$ cat config.mk
export PLATFORM = asap7
export DESIGN_NAME = wptr_full_flat
export DESIGN_NICKNAME = d
export VERILOG_FILES = /design/src/rtl/afifo_pkg.sv /design/src/rtl/wptr_full_if.sv /design/src/rtl/wptr_full.sv /design/src/flat_wrapper.sv
export SDC_FILE = /design/constraint.sdc
export NUM_CORES = 1
export LEC_CHECK = 0
export ABC_AREA = 1
export BUFFER_PORTS_ARGS = -buffer_cell BUFx2_ASAP7_75t_R
export CAP_MARGIN = 20
export CORE_ASPECT_RATIO = 1.25
export CORE_UTILIZATION = 45
export CORNER = WC
export CTS_CLUSTER_SIZE = 12
export DETAILED_ROUTE_END_ITERATION = 8
export PLACE_DENSITY = 0.73
export RECOVER_POWER = 100
export REMOVE_ABC_BUFFERS = 1
export SLEW_MARGIN = 25
export SYNTH_ARGS = -nofsm -noshare
export SYNTH_HDL_FRONTEND = slang
export SYNTH_SLANG_ARGS = --single-unit
$ cat constraint.sdc
# times in ps, capacitances in fF
create_clock -name clk -period 487 [get_ports clk]
set_input_delay 48.7 -clock clk [delete_from_list [all_inputs] [get_ports clk]]
set_output_delay 48.7 -clock clk [all_outputs]
set_load 2 [all_outputs]
$ cat src/rtl/afifo_pkg.sv
// Shared helpers for the asynchronous FIFO pointer blocks (wptr_full, rptr_empty).
// Contents:
//   GRAY_W    - widest pointer the conversion functions handle
//   bin2gray  - binary to reflected Gray code
//   gray2bin  - reflected Gray code to binary
// Both functions work on zero-extended GRAY_W-bit values. Leading zeros do not
// change either conversion, so a caller of any pointer width extends its value,
// calls the function and truncates the result back to its own width.
package afifo_pkg;

  localparam int GRAY_W = 32;

  // Binary to Gray: each bit is XORed with its upper neighbour.
  function automatic logic [GRAY_W-1:0] bin2gray(input logic [GRAY_W-1:0] b);
    return b ^ (b >> 1);
  endfunction

  // Gray to binary: each binary bit is the XOR of all Gray bits at or above it.
  function automatic logic [GRAY_W-1:0] gray2bin(input logic [GRAY_W-1:0] g);
    logic [GRAY_W-1:0] b;
    b = g;
    for (int i = GRAY_W - 2; i >= 0; i--) begin
      b[i] = b[i+1] ^ g[i];
    end
    return b;
  endfunction

endpackage

$ cat src/rtl/wptr_full_if.sv
// Write-side bundle between the write-domain producer and wptr_full.
// Parameter:
//   size         - FIFO address width (pointers are size+1 bits)
// Signals:
//   winc         - write request from the producer
//   wq2_rptr     - read Gray pointer already synchronized into the write clock
//   waddr        - RAM write address
//   wptr         - Gray write pointer towards the read-domain synchronizer
//   wfull        - FIFO full
//   walmost_full - occupancy at or above the almost-full threshold
//   wlevel       - conservative occupancy
//   woverflow    - sticky flag: a write was attempted while full
// Modports: master = producer side, slave = wptr_full.
interface wptr_full_if #(
  parameter int size = 4
);

  logic            winc;
  logic [size:0]   wq2_rptr;
  logic [size-1:0] waddr;
  logic [size:0]   wptr;
  logic            wfull;
  logic            walmost_full;
  logic [size:0]   wlevel;
  logic            woverflow;

  modport master (
    output winc,
    output wq2_rptr,
    input  waddr,
    input  wptr,
    input  wfull,
    input  walmost_full,
    input  wlevel,
    input  woverflow
  );

  modport slave (
    input  winc,
    input  wq2_rptr,
    output waddr,
    output wptr,
    output wfull,
    output walmost_full,
    output wlevel,
    output woverflow
  );

endinterface

$ cat src/rtl/wptr_full.sv
// Write-side pointer and status generator of the asynchronous FIFO.
// Runs entirely in the write clock domain. It counts accepted writes, provides
// the RAM write address and the Gray write pointer that is carried into the
// read domain, and derives full / almost-full / level / overflow from the read
// pointer already synchronized into this domain.
// Parameters:
//   size      - FIFO address width, depth = 2**size, >= 2
//   AF_THRESH - almost-full threshold in entries, 1..2**size
// Ports:
//   clk       - write-domain clock
//   rst_n     - asynchronous active-low reset, clears every register
//   bus       - wptr_full_if slave modport (winc, wq2_rptr in; status out)
module wptr_full
  import afifo_pkg::*;
#(
  parameter int size      = 4,
  parameter int AF_THRESH = 12
) (
  input  logic        clk,
  input  logic        rst_n,
  wptr_full_if.slave  bus
);

  localparam int          PW    = size + 1;
  localparam logic [31:0] AF_U  = 32'(AF_THRESH);

  logic [PW-1:0] wbin_q;
  logic [PW-1:0] wbin_d;
  logic [PW-1:0] wptr_q;
  logic [PW-1:0] wptr_d;
  logic [PW-1:0] wlevel_q;
  logic [PW-1:0] wlevel_d;
  logic [PW-1:0] rbin_s;
  logic [PW-1:0] full_cmp_s;
  logic          wen_s;
  logic          wfull_q;
  logic          wfull_d;
  logic          walmost_full_q;
  logic          walmost_full_d;
  logic          woverflow_q;
  logic          woverflow_d;

  // Next-state computation for pointers and status flags.
  always_comb begin
    wen_s      = bus.winc & ~wfull_q;
    wbin_d     = wbin_q + {{size{1'b0}}, wen_s};
    wptr_d     = PW'(bin2gray(32'(wbin_d)));
    rbin_s     = PW'(gray2bin(32'(bus.wq2_rptr)));
    // Full when the write pointer has lapped the read pointer exactly once:
    // the two Gray MSBs differ and all remaining bits match.
    full_cmp_s = {~bus.wq2_rptr[size:size-1], bus.wq2_rptr[size-2:0]};
    wfull_d    = (wptr_d == full_cmp_s);
    // Modular difference; the read pointer never passes the write pointer,
    // so the result stays within 0..2**size.
    wlevel_d       = wbin_d - rbin_s;
    walmost_full_d = ({{(32-PW){1'b0}}, wlevel_d} >= AF_U);
    woverflow_d    = woverflow_q | (bus.winc & wfull_q);
  end

  // State registers with asynchronous clear.
  always_ff @(posedge clk or negedge rst_n) begin
    if (!rst_n) begin
      wbin_q         <= {PW{1'b0}};
      wptr_q         <= {PW{1'b0}};
      wlevel_q       <= {PW{1'b0}};
      wfull_q        <= 1'b0;
      walmost_full_q <= 1'b0;
      woverflow_q    <= 1'b0;
    end else begin
      wbin_q         <= wbin_d;
      wptr_q         <= wptr_d;
      wlevel_q       <= wlevel_d;
      wfull_q        <= wfull_d;
      walmost_full_q <= walmost_full_d;
      woverflow_q    <= woverflow_d;
    end
  end

  // The RAM address is the registered binary pointer, so it holds the
  // pre-increment value on the edge that accepts a write.
  assign bus.waddr        = wbin_q[size-1:0];
  assign bus.wptr         = wptr_q;
  assign bus.wfull        = wfull_q;
  assign bus.walmost_full = walmost_full_q;
  assign bus.wlevel       = wlevel_q;
  assign bus.woverflow    = woverflow_q;

endmodule

$ cat src/flat_wrapper.sv
// flat-port wrapper written by rule: the top's interface ports become plain ports
module wptr_full_flat import afifo_pkg::*;
#(
  parameter int size      = 4,
  parameter int AF_THRESH = 12
)
  (clk, rst_n, bus_winc, bus_wq2_rptr, bus_waddr, bus_wptr, bus_wfull, bus_walmost_full, bus_wlevel, bus_woverflow);
  wptr_full_if #(.size(size)) bus_i ();
  input  logic clk;
  input  logic rst_n;
  input wire logic [$bits(bus_i.winc)-1:0] bus_winc;
  input wire logic [$bits(bus_i.wq2_rptr)-1:0] bus_wq2_rptr;
  output wire logic [$bits(bus_i.waddr)-1:0] bus_waddr;
  output wire logic [$bits(bus_i.wptr)-1:0] bus_wptr;
  output wire logic [$bits(bus_i.wfull)-1:0] bus_wfull;
  output wire logic [$bits(bus_i.walmost_full)-1:0] bus_walmost_full;
  output wire logic [$bits(bus_i.wlevel)-1:0] bus_wlevel;
  output wire logic [$bits(bus_i.woverflow)-1:0] bus_woverflow;
  assign bus_i.winc = bus_winc;
  assign bus_i.wq2_rptr = bus_wq2_rptr;
  assign bus_waddr = bus_i.waddr;
  assign bus_wptr = bus_i.wptr;
  assign bus_wfull = bus_i.wfull;
  assign bus_walmost_full = bus_i.walmost_full;
  assign bus_wlevel = bus_i.wlevel;
  assign bus_woverflow = bus_i.woverflow;
  wptr_full #(.size(size), .AF_THRESH(AF_THRESH)) u_core (.clk(clk), .rst_n(rst_n), .bus(bus_i));
endmodule
---- After elaboration in Yosys (flattened, before gate mapping) ----
Index checks and enable logic that the tools add are counted.
word-level totals
  register bits after elaboration ......... 18
  bits in latches ......................... 0
  RAM bits ................................ 0
  ROM bits ................................ 0
  bits of input ports ..................... 8
  memories ................................ 0
cells by class
  add/sub/neg operators ................... 2
  multipliers ............................. 0
  divide/modulo/power cells ............... 0
  $lt $le $gt $ge ......................... 1
  equal/unequal tests ..................... 1
  shifts and indexed selects .............. 0
  muxes and demuxes ....................... 0
  bitwise operators ....................... 10
  reductions and logical operators ........ 0
operators by type and width
  kind                                                                    number
  5-bit by 1-bit adder with 5-bit output                                  1
  5-bit == test                                                           1
  5-bit by 4-bit >= comparator with 1-bit output (second input constant)  1
  5-bit subtractor                                                        1
  5-bit by 4-bit bitwise XOR with 5-bit output                            1
  1-bit bitwise XOR                                                       4
  1-bit AND                                                               2
  2-bit inverter                                                          1
  1-bit inverter                                                          1
  1-bit bitwise OR                                                        1

---- Depth between registers and ports, before layout ----
Gate-level depths: netlist (run 1).
  depth after elaboration ................. 6
  gate-level depth with buffers ........... 11

---- Least setup slack after synthesis (run 1) ----
No wires, ideal clock.
  path type ............................... flip-flop to flip-flop
  start point ............................. reg u_core.wfull_q, in the netlist u_core.bus.wfull
  end point ............................... reg u_core.walmost_full_q, in the netlist u_core.bus.walmost_full
  library setup time ...................... 36.3 ps
  arrival ................................. 414.8 ps
  required time ........................... 450.7 ps
  slack ................................... 35.9 ps
  stages on the path, launching flop included .. 11
  period minus slack after synthesis ...... 451.1 ps
  cell sequence ........................... DFFASRHQNx1 NAND2x2 NOR2x2 INVx1 NAND2x1 NAND2x1 FAx1 NAND2x1 AOI21x1 XOR2x2 OAI21x1
on the way
  cells in the longest elaborated chain, start to end .. 5
ends and longest elaborated chain
  element                                         line             RTL
  from (decl)                                     wptr_full.sv:36  logic wfull_q;
  from (signal assigned)                          wptr_full.sv:73  wfull_q <= wfull_d;
  1-bit inverter                                  wptr_full.sv:45  wen_s = bus.winc & ~wfull_q;
  1-bit AND                                       wptr_full.sv:45
  5-bit by 1-bit adder with 5-bit output          wptr_full.sv:46  wbin_d = wbin_q + {{size{1'b0}}, wen_s};
  5-bit subtractor                                wptr_full.sv:55  wlevel_d = wbin_d - rbin_s;
  5-bit by 4-bit >= comparator with 1-bit output  wptr_full.sv:56  walmost_full_d = ({{(32-PW){1'b0}}, wlevel_d} >= AF_U);
  via u_core.walmost_full_d                       wptr_full.sv:39  logic walmost_full_d;
  to (signal assigned)                            wptr_full.sv:74  walmost_full_q <= walmost_full_d;
  to (decl)                                       wptr_full.sv:38  logic walmost_full_q;
The timed path passes the listed nets, and every way through them passes these cells.

---- Final worst setup path (run 1) ----
  start point ............................. reg u_core.wfull_q, in the netlist u_core.bus.wfull
  end point ............................... reg u_core.wlevel_q[4], in the netlist u_core.bus.wlevel[4]
on the way
  cells in the longest elaborated chain, start to end .. 4
ends and longest elaborated chain
  element                                 line             RTL
  1-bit inverter                          wptr_full.sv:45
  1-bit AND                               wptr_full.sv:45
  5-bit by 1-bit adder with 5-bit output  wptr_full.sv:46
  5-bit subtractor                        wptr_full.sv:55
  via u_core.wlevel_d[4]                  wptr_full.sv:32  logic [PW-1:0] wlevel_d;
  to (signal assigned)                    wptr_full.sv:65  wlevel_q <= {PW{1'b0}};
  to (signal assigned)                    wptr_full.sv:72  wlevel_q <= wlevel_d;
  to (decl)                               wptr_full.sv:31  logic [PW-1:0] wlevel_q;
The timed path passes the listed nets, and every way through them passes these cells.

==> results of run 1 <==
## final cells by class
type,count,area (um^2)
fillers,225,14.94
multi-input cells,78,9.185
flip-flops and latches,17,6.444
repair buffers,32,2.333
well taps,50,1.458
inverters,29,1.283
tie cells,17,0.7436
clock buffers,4,0.4228
## worst max path at each step
| stage | from | end | slack, ps | cells after the start |
|---|---|---|---|---|
| CTS | u_core.bus.wfull$_DFF_PN0_ | u_core.bus.walmost_full$_DFF_PN0_ | 27 | 10 |
| finish | u_core.bus.wfull$_DFF_PN0_ | u_core.bus.wlevel[4]$_DFF_PN0_ | 27 | 9 |
| global placement | u_core.bus.wfull$_DFF_PN0_ | u_core.bus.walmost_full$_DFF_PN0_ | 32 | 11 |
| floorplan | u_core.bus.wfull$_DFF_PN0_ | u_core.bus.walmost_full$_DFF_PN0_ | 36 | 10 |
| detailed placement | bus_wq2_rptr[4] | u_core.bus.walmost_full$_DFF_PN0_ | 25 | 11 |
| global route | u_core.bus.wfull$_DFF_PN0_ | u_core.bus.walmost_full$_DFF_PN0_ | 9 | 10 |
## layout by cell type (no fill, tap or decap)
master	count
INVx2	1
AO21x1	1
BUFx10	1
FAx1	1
NAND2x2	1
NAND3x1	2
XNOR2x2	2
INVx1	28
AND3x1	1
OR3x1	1
OR2x2	1
NAND2x1	12
BUFx2	35
AND2x2	4
DFFASRHQNx1	17
AOI21x1	14
AND4x1	1
OAI21x1	11
OA21x2	1
TIEHIx1	17
XOR2x2	14
NOR2x2	2
NOR2x1	9
## repair_timing
item                      CTS  global route
setup buffers               0             0
hold endpoints to repair   17             0
hold buffers                1             0
## critical path, delay by kind of cell (launching register included)
family	cells	cell delay, ps
and+or+nand+nor	6	238
xor gates and xnor gates	1	49
AOI/OAI and AO/OA	1	17
buffers and inverters	1	15
DFF	1	118
## kinds of logic after synthesis
kind of cell,Yosys count
compound gates,27
xor+xnor,16
fa+ha+maj,1
buf+inv,30
flops,17
other cells,1
simple gates,34
## state kept, by name, summed over array words and instances, names as in the netlist
signal,cells
u_core.bus.wptr,4
u_core.bus.wlevel,5
u_core.bus.walmost_full,1
u_core.wbin_q,5
u_core.bus.wfull,1
u_core.bus.woverflow,1
## layer usage
metal	global-route usage	wire (um)
M7	0	0
M6	0	0
M5	0.02670	15
M4	0.01219	14
M3	0.1355	166
M2	0.1017	86
## power by group through the flow
stage / combinational [mW] / sequential [mW] / clock (mW)
after floorplan: 0.122 / 0.0699 / 0
after global placement: 0.155 / 0.0699 / 0
after detailed placement: 0.157 / 0.0704 / 0
after CTS: 0.158 / 0.0693 / 0.0217
after global routing: 0.164 / 0.0698 / 0.0227
final: 0.156 / 0.0686 / 0.0217
==> qor.txt, run 1 <==
status = finished clean
WL/cell = 1.247 um
Core Area = 36.81 um^2
nets@finish = 187
crit path max fanout = 5
Synth async-reset ratio = 1.000
Max Cap Viol = 0
worst min path class = input port to async pin
CTS Root Cell = BUFx2
number of global-route vias before repair = 1150
Final TNS setup = 0 ps
Layout Cells excl Fill = 227
Internal = 0.1461 mW
Placement Cell Area = 21.40 um^2
design area = 21.87 um^2
Leak = 181.7 nW
measured slew at the worst slew-check pin = 109.1 ps
main combinational cell family by area after synthesis = simple AND/OR/NAND/NOR gates
post-synthesis xor/xnor area fraction = 0.1504
top post-synthesis cells by count = INVx1 (26), DFFASRHQNx1 (17), AOI21x1 (14), XOR2x2 (14), NAND2x1 (12)
Total Power = 0.2464 mW
compound-cell area share of the yosys netlist = 0.1821
flops & latches, synth = 17
RR Startpoint = u_core.bus.wfull$_DFF_PN0_
post-CTS sizing = 0
cell mode on critical path = NAND2x1
CP Launch Type = register
CTS tree = done
Via density = 5.053
vias post-DR = 1147
critical path type = register to register
Tcrit/Tclk final = 0.9447
maximum VDD drop = 0.004200 V
Slew Limit Fails = 0
Final Skew = 6.298 ps
Reg2Reg Depth = 9
Worst Path Arrival = 505 ps
Gate power share = 0.634
cell count after synthesis = 126
Clk Latency, worst-skew pair = 66 ps
Core Util, Final = 0.5941
max incr delay on CP = 118 ps
clock-pin slew reported for the worst setup and hold paths after clock tree synthesis = 47 ps
routability cong. = 0.4814
P_sw = 0.1001 mW
Ant. Diodes = 0
grt ovf = 0
initial core utilization = 0.4634
Global Route Usage Sum = 0.05762
Max Clock Freq = 2174 MHz
CP max-delay cell = DFFASRHQNx1
Cell variety after synth = 22
worst reg2reg endpoint = u_core.bus.wlevel[4]$_DFF_PN0_
Synth Cell Area = 17.06 um^2
Place WS = 25.31 ps
area delta synth->final = 28.20%
Hold WS = 8.096 ps
post-synthesis simple-gate area fraction = 0.1940
CP Cell Sequence = NAND2x2 > NOR2x2 > NAND2x1 > OR3x1 > AND2x2 > OAI21x1 > NAND2x1 > XOR2x2 > INVx1
final hold violation count = 0
CP required = 532 ps
# setup viols final = 0
Power Dens Cells = 11270 nW/um^2
relative slew slack = 0.6591
Remaining DRCs = 0
H-tree levels = 1
area share of fa/ha/maj cells after synthesis = 0.01197
CP endpoint kind = register
# placed instances = 222
IO Pins = 25
synthesized area per cell = 0.1354 um^2
Pre-antenna DRT Iters = 2
largest net degree at the start of global routing = 18
total CTS buffers = 3
most instantiated library cell after synthesis = INVx1
Clk pwr share = 0.088
Die X = 7.506 um
drt initial violations = 20
Ys Warns = 1
setup ws final = 26.92 ps
Primary FF master, synth = DFFASRHQNx1
share of cells above drive strength 1 = 0.3503
remaining antenna violation count after routing = 0
Vert. Die Dim = 8.883 um
Rows = 25
largest area contributor in the netlist = DFFASRHQNx1
Die ar. = 66.68 um^2
clock net sink count = 17
sequential share of power = 0.279
WL final = 283 um
unrepaired setup endpoints after global routing = false
crit path time final = 460.1 ps
first-pass GRT wire length = 490 um
flop2flop setup slack = 27 ps
Switching Share = 0.4063
Longest Clk Path Bufs = 2
Port Buffers = 24
Area contributors post-synth = DFFASRHQNx1 (38%), XOR2x2 (13%), AOI21x1 (9.6%), OAI21x1 (7.5%), INVx1 (6.7%)
HPWL Detailed = 258.2 um
Seq/Total Area, Yosys = 0.3778
top cell type's share of synthesized area = 0.3778
Note: power is estimated with default switching activity, not from simulation.
==> run 2: changes to the inputs <==
--- a/config.mk
+++ b/config.mk
@@ -5,7 +5,7 @@
 export SDC_FILE = /design/constraint.sdc
 export NUM_CORES = 1
 export LEC_CHECK = 0
-export ABC_AREA = 1
+export ABC_AREA = 0
 export BUFFER_PORTS_ARGS = -buffer_cell BUFx2_ASAP7_75t_R
 export CAP_MARGIN = 20
 export CORE_ASPECT_RATIO = 1.25
@@ -13,7 +13,7 @@
 export CORNER = WC
 export CTS_CLUSTER_SIZE = 12
 export DETAILED_ROUTE_END_ITERATION = 8
-export PLACE_DENSITY = 0.73
+export PLACE_DENSITY = 0.74
 export RECOVER_POWER = 100
 export REMOVE_ABC_BUFFERS = 1
 export SLEW_MARGIN = 25
==> qor.txt, run 2 <==
failing checks = setup timing
setup ws final = -59.59 ps (-86.50 ps)
Synth Cell Area = 15.24 um^2 (-11%)
routability cong. = 0.4780 (-0.71%)
most instantiated library cell after synthesis = INVx1
remaining antenna violation count after routing = 0 (unchanged)
Seq/Total Area, Yosys = 0.4230 (+0.04519)
Ant. Diodes = 0 (unchanged)
WL/cell = 1.256 um (+0.73%)
IO Pins = 25 (unchanged)
Remaining DRCs = 0 (unchanged)
Port Buffers = 24 (unchanged)
clock net sink count = 17 (unchanged)
top cell type's share of synthesized area = 0.4230 (+0.04519)
Worst Path Arrival = 585 ps (+79 ps)
commonest cells after routing, fill and taps aside = BUFx2 (53), INVx1 (25), DFFASRHQNx1 (17), TIEHIx1 (17), XNOR2x2 (16)
share of cells above drive strength 1 = 0.5680 (+0.2178)
initial core utilization = 0.4783 (+0.01489)
unrepaired setup endpoints after global routing = true
cell count after synthesis = 100 (-21%)
nets@finish = 179 (-4.3%)
Max Clock Freq = 1830 MHz (-16%)
synthesized area per cell = 0.1524 um^2 (+13%)
flops & latches, synth = 17 (unchanged)
Vert. Die Dim = 8.505 um (-4.3%)
Final Skew = 5.315 ps (-0.9826 ps)
Max Cap Viol = 0 (unchanged)
total CTS buffers = 3 (unchanged)
Layout Cells excl Fill = 215 (-5.3%)
Switching Share = 0.3599 (-0.04637)
CP Cell Sequence = NAND2x2 > XNOR2x2 > AND2x4 > FAx1 > INVx1 > OR5x1 > OA211x2 > XOR2x2 > AO31x2
M2 wire length = 83 um (-3.5%)
M3 wire length = 151 um (-9.0%)
WL final = 270 um (-4.6%)
measured slew at the worst slew-check pin = 112.1 ps (+3.040 ps)
clock-pin slew reported for the worst setup and hold paths after clock tree synthesis = 44 ps (-3 ps)
Ys Warns = 1 (unchanged)
first-pass GRT wire length = 443 um (-9.6%)
Gate power share = 0.673 (+0.039)
vias post-DR = 1043 (-9.1%)
Global Route Usage Sum = 0.05893 (+0.001309)
crit path time final = 546.6 ps (+86.50 ps)
H-tree levels = 1 (unchanged)
delay-heaviest family, CP = simple AND/OR/NAND/NOR gates
design area = 21.07 um^2 (-3.7%)
Power Dens Cells = 12340 nW/um^2 (+9.6%)
HPWL Detailed = 238 um (-7.8%)
Cell variety after synth = 29 (+32%)
final hold violation count = 0 (unchanged)
Pre-antenna DRT Iters = 2 (unchanged)
CTS Root Cell = BUFx2
relative slew slack = 0.6496 (-0.009501)
largest area contributor in the netlist = DFFASRHQNx1
main combinational cell family by area after synthesis = XOR/XNOR gates
Placement Cell Area = 20.65 um^2 (-3.5%)
Leak = 186.6 nW (+2.7%)
fill count = 176 (-22%)
Buf+Inv Stages, Crit Path = 1 (unchanged)
largest net degree at the start of global routing = 18 (unchanged)
number of global-route vias before repair = 1081 (-6.0%)
Longest Clk Path Bufs = 2 (unchanged)
Die ar. = 61.27 um^2 (-8.1%)
Via density = 4.851 (-4.0%)
Tcrit/Tclk final = 1.122 (+0.1776)
Rows = 23 (-8.0%)
top post-synthesis cells by count = INVx1 (24), DFFASRHQNx1 (17), XNOR2x2 (16)
CP max-delay cell = DFFASRHQNx1
crit path max fanout = 3 (-2)
Clk Latency, worst-skew pair = 65 ps (about the same)
CP required = 525 ps (-7 ps)
Reg2Reg Depth = 9 (unchanged)
post-synthesis xor/xnor area fraction = 0.2115 (+0.06106)
P_sw = 0.09361 mW (-6.5%)
area delta synth->final = 38.28%
Synth async-reset ratio = 1.000 (unchanged)
M4 wire length = 17 um (+21%)
Primary FF master, synth = DFFASRHQNx1
compound-cell area share of the yosys netlist = 0.1091 (-0.07296)
sequential share of power = 0.265 (-0.014)
CTS tree = done
status = finished, violations left
area share of fa/ha/maj cells after synthesis = 0.02201 (+0.01004)
grt ovf = 0 (unchanged)
CP Launch Type = register
Highest Signal Layer = M5
Place WS = -142.1 ps (-167.4 ps)
CP endpoint kind = register
Clk pwr share = 0.062 (-0.026)
Worst path depth = 9 (unchanged)
maximum VDD drop = 0.007769 V (+85%)
most common cell after layout, fill and taps aside = BUFx2
Internal = 0.1663 mW (+14%)
Slew Limit Fails = 0 (unchanged)
# setup viols final = 2 (+2)
critical path type = register to register
drt initial violations = 5 (-75%)
worst min path class = input port to async pin
Area contributors post-synth = DFFASRHQNx1 (42%), XNOR2x2 (17%), INVx1 (6.9%), XOR2x2 (3.2%), OA31x2 (2.9%)
max incr delay on CP = 115 ps (-3 ps)
# placed instances = 208 (-6.3%)
Core Area = 31.86 um^2 (-13%)
post-synthesis simple-gate area fraction = 0.1483 (-0.04569)
Die X = 7.204 um (-4.0%)
Hold WS = 10.34 ps (+2.247 ps)
-- run 2: changes by cell type after synthesis, moves of 3 or more --
cell,delta
AOI21x1,-14
INVx2,-3
NAND2x1,-12
NOR2x1,-7
OA21x2,+3
OAI21x1,-10
OR2x2,+3
XNOR2x2,+14
XOR2x2,-11
-- run 2: cell families (layout without fill, tap and decap cells) --
logic type,count (synthesis),count (layout)
buffers and inverters,27,80
AO/OA/AOI/OAI,12,12
AND/OR/NAND/NOR,21,21
other,1,17
adder cells (fa/ha/maj),2,2
XOR/XNOR,20,20
flip-flops,17,17
-- run 2: what timing repair did --
item | in CTS | in global routing
setup endpoints to repair | 2 | 2
setup buffers | 1 | 1
resized for setup | 2 | 0
hold buffers | 1 | 0
endpoints found under the hold margin | 17 | 0
pin swaps | 4 | 3
-- run 2: metal layers --
metal  up-vias  track usage
M2         570      0.09834
M3          36       0.1402
M5           0      0.03549
M4          15      0.01043
M6           0            0
M7           -            0
M1         422            -
-- run 2: power by group through the flow --
stage	clock, mW	combinational [mW]	sequential [mW]
finish	0.0161	0.175	0.0690
global route	0.0172	0.183	0.0699
floorplan	0	0.126	0.0715
CTS	0.0165	0.177	0.0695
global placement	0	0.170	0.0702
detailed placement	0	0.173	0.0707
-- run 2: worst paths after layout --
check	slack [ps]	startpoint	to
worst max-delay path	-60	u_core.bus.wfull$_DFF_PN0_	u_core.bus.walmost_full$_DFF_PN0_
worst min-delay path	10	rst_n	u_core.bus.wptr[3]$_DFF_PN0_
worst max register to register	-60	u_core.bus.wfull$_DFF_PN0_	u_core.bus.walmost_full$_DFF_PN0_
worst min register to register	99	u_core.bus.woverflow$_DFF_PN0_	u_core.bus.woverflow$_DFF_PN0_
max in group asynchronous	442	rst_n	u_core.bus.wlevel[1]$_DFF_PN0_
min in group clk	45	bus_winc	u_core.bus.woverflow$_DFF_PN0_
-- run 2: through the flow --
step | power (mW) | TNS (ps) | util
CTS | 0.2626 | -82.23 | 0.6654
floorplan | 0.1976 | -199.2 | -
detailed placement | 0.2436 | -276.1 | 0.6481
finish | 0.2601 | -80.09 | 0.6613
global route | 0.2700 | -109.6 | 0.6613
global placement | 0.2407 | -243.2 | 0.6481
-- run 2: layout make-up --
class / instances / area (um^2) / share of cell area
Clock buffer: 4 / 0.2916 / 0.01384
Sequential cell: 17 / 6.444 / 0.3059
Inverter: 26 / 1.166 / 0.05536
Timing Repair Buffer: 50 / 3.718 / 0.1765
Tap cell: 46 / 1.341 / 0.06367
Multi-Input combinational cell: 55 / 7.363 / 0.3495
Tie cell: 17 / 0.7436 / 0.03529
==> run 3: changes to the inputs <==
--- a/config.mk
+++ b/config.mk
@@ -13,7 +13,7 @@
 export CORNER = WC
 export CTS_CLUSTER_SIZE = 12
 export DETAILED_ROUTE_END_ITERATION = 8
-export PLACE_DENSITY = 0.74
+export PLACE_DENSITY = 0.76
 export RECOVER_POWER = 100
 export REMOVE_ABC_BUFFERS = 1
 export SLEW_MARGIN = 25
==> constraint.sdc (replaced) <==
# times in ps, capacitances in fF
create_clock -name clk -period 480 [get_ports clk]
set_input_delay 48 -clock clk [delete_from_list [all_inputs] [get_ports clk]]
set_output_delay 48 -clock clk [all_outputs]
set_load 2 [all_outputs]
==> qor.txt, run 3 (synthesized netlist as in run 2, its figures left out) <==
Die X = 7.204 um (unchanged)
largest net degree at the start of global routing = 18 (unchanged)
CP endpoint kind = register
remaining antenna violation count after routing = 0 (unchanged)
total CTS buffers = 3 (unchanged)
crit path time final = 549.3 ps (+2.666 ps)
initial core utilization = 0.4783 (unchanged)
Leak = 184.3 nW (-1.3%)
routability cong. = 0.4784 (about the same)
fill count = 171 (-2.8%)
first-pass GRT wire length = 457 um (+3.2%)
HPWL Detailed = 243.8 um (+2.4%)
WL/cell = 1.341 um (+6.8%)
Gate power share = 0.672 (about the same)
drt initial violations = 2 (-3)
design area = 20.94 um^2 (-0.62%)
Via density = 4.939 (+1.8%)
critical path type = register to register
Clk Latency, worst-skew pair = 65 ps (about the same)
Port Buffers = 24 (unchanged)
Vert. Die Dim = 8.505 um (unchanged)
M4 wire length = 21 um (+24%)
number of global-route vias before repair = 1084 (+0.28%)
maximum VDD drop = 0.007399 V (-4.8%)
P_sw = 0.09578 mW (+2.3%)
CP Launch Type = register
Core Area = 31.86 um^2 (unchanged)
setup ws final = -69.25 ps (-9.666 ps)
Remaining DRCs = 0 (unchanged)
Tcrit/Tclk final = 1.144 (+0.02192)
Longest Clk Path Bufs = 2 (unchanged)
grt ovf = 0 (unchanged)
Internal = 0.1672 mW (+0.54%)
Slew Limit Fails = 0 (unchanged)
Switching Share = 0.3640 (+0.004040)
Clk pwr share = 0.062 (about the same)
crit path max fanout = 3 (unchanged)
H-tree levels = 1 (unchanged)
Max Cap Viol = 0 (unchanged)
status = finished, violations left
Max Clock Freq = 1821 MHz (-0.49%)
IO Pins = 25 (unchanged)
M2 wire length = 80 um (-3.6%)
vias post-DR = 1057 (+1.3%)
area delta synth->final = 37.42%
sequential share of power = 0.266 (about the same)
final hold violation count = 0 (unchanged)
relative slew slack = 0.6426 (-0.006990)
unrepaired setup endpoints after global routing = true
Global Route Usage Sum = 0.06171 (+0.002778)
Pre-antenna DRT Iters = 2 (unchanged)
CTS tree = done
M3 wire length = 166 um (+9.9%)
Ant. Diodes = 0 (unchanged)
measured slew at the worst slew-check pin = 114.4 ps (+2.237 ps)
Rows = 23 (unchanged)
Core Util, Final = 0.6572 (-0.004119)
clock net sink count = 17 (unchanged)
Placement Cell Area = 20.57 um^2 (-0.35%)
# setup viols final = 2 (unchanged)
Die ar. = 61.27 um^2 (unchanged)
commonest cells after routing, fill and taps aside = BUFx2 (52), INVx1 (25), DFFASRHQNx1 (17), TIEHIx1 (17), XNOR2x2 (16)
Worst Path Arrival = 586 ps (about the same)
worst min path class = input port to async pin
CP required = 517 ps (-8 ps)
share of cells above drive strength 1 = 0.5655 (-0.002571)
WL final = 287 um (+6.3%)
nets@finish = 178 (-0.56%)
CTS Root Cell = BUFx2
clock-pin slew reported for the worst setup and hold paths after clock tree synthesis = 45 ps (about the same)
most common cell after layout, fill and taps aside = BUFx2
Power Dens Cells = 12570 nW/um^2 (+1.8%)
failing checks = setup timing
Final Skew = 6.771 ps (+1.456 ps)
## run 3: cell count changes in the layout (fill, tap and decap cells not counted), sizes merged
cell	previous run	this run
BUF	54	53
## run 3: cell type report
type	instances	area, um^2	area share
multi-input combinational	55	7.305	0.3489
inverter	26	1.166	0.05571
tap	46	1.341	0.06407
sequential	17	6.444	0.3078
clock buffer	4	0.2916	0.01393
tie	17	0.7436	0.03552
timing repair buffer	49	3.645	0.1741
## run 3: worst paths after layout
kind	start	endpoint	slack, ps	depth (start not counted)
setup / recovery	u_core.bus.wfull$_DFF_PN0_	u_core.bus.walmost_full$_DFF_PN0_	-69	10
hold / removal	rst_n	u_core.wbin_q[3]$_DFF_PN0_	7	2
setup reg to reg	u_core.bus.wfull$_DFF_PN0_	u_core.bus.walmost_full$_DFF_PN0_	-69	10
hold reg to reg	u_core.bus.woverflow$_DFF_PN0_	u_core.bus.woverflow$_DFF_PN0_	98	2
max in group asynchronous	rst_n	u_core.wbin_q[1]$_DFF_PN0_	434	2
min in group clk	bus_winc	u_core.bus.woverflow$_DFF_PN0_	43	3
## run 3: what timing repair did
item / 4_1_cts / 5_1_grt
setup buffers: 2 / 0
endpoints found under the setup margin: 2 / 2
hold buffers: 1 / 0
pin swaps: 6 / 1
hold endpoints to repair: 17 / 0
gates resized for setup: 1 / 0
## run 3: worst max-delay path, stage by stage (launching register included)
cell	delay [ps]
DFFASRHQNx1	113
NAND2x2	38
BUFx6f	32
NOR2x1	15
OR2x2	44
FAx1	44
INVx1	27
OR5x1	60
OA211x2	56
XOR2x2	53
AO31x2	35
## run 3: through the flow
step / instances / total power [mW] / setup TNS [ps] / setup WS [ps] / hold WS, ps
after floorplan: 115 / 0.2005 / -218.1 / -121.4 / 19.75
after global placement: 207 / 0.2437 / -281.9 / -142.4 / 69.67
after detailed placement: 207 / 0.2476 / -326.2 / -158.5 / 70.76
after CTS: 214 / 0.2658 / -95.28 / -68.41 / 11.37
after global routing: 214 / 0.2725 / -115.9 / -79.19 / 7.297
final: 214 / 0.2631 / -98.32 / -69.25 / 7.483
## run 3: power by group through the flow
stage / clock network (mW) / logic (mW) / registers [mW]
6_report: 0.0163 / 0.177 / 0.0701
5_1_grt: 0.0175 / 0.184 / 0.0709
4_1_cts: 0.0164 / 0.179 / 0.0706
3_5_place_dp: 0 / 0.176 / 0.0717
3_3_place_gp: 0 / 0.172 / 0.0713
2_1_floorplan: 0 / 0.128 / 0.0725
## run 3: metal layers
layer | share of wire | vias up | GRT usage
M5 | 0.059 | 0 | 0.03549
M3 | 0.58 | 43 | 0.1513
M2 | 0.28 | 578 | 0.09815
M6 | 0 | 0 | 0
M7 | 0 | - | 0
M4 | 0.073 | 16 | 0.01182
M1 | - | 420 | -
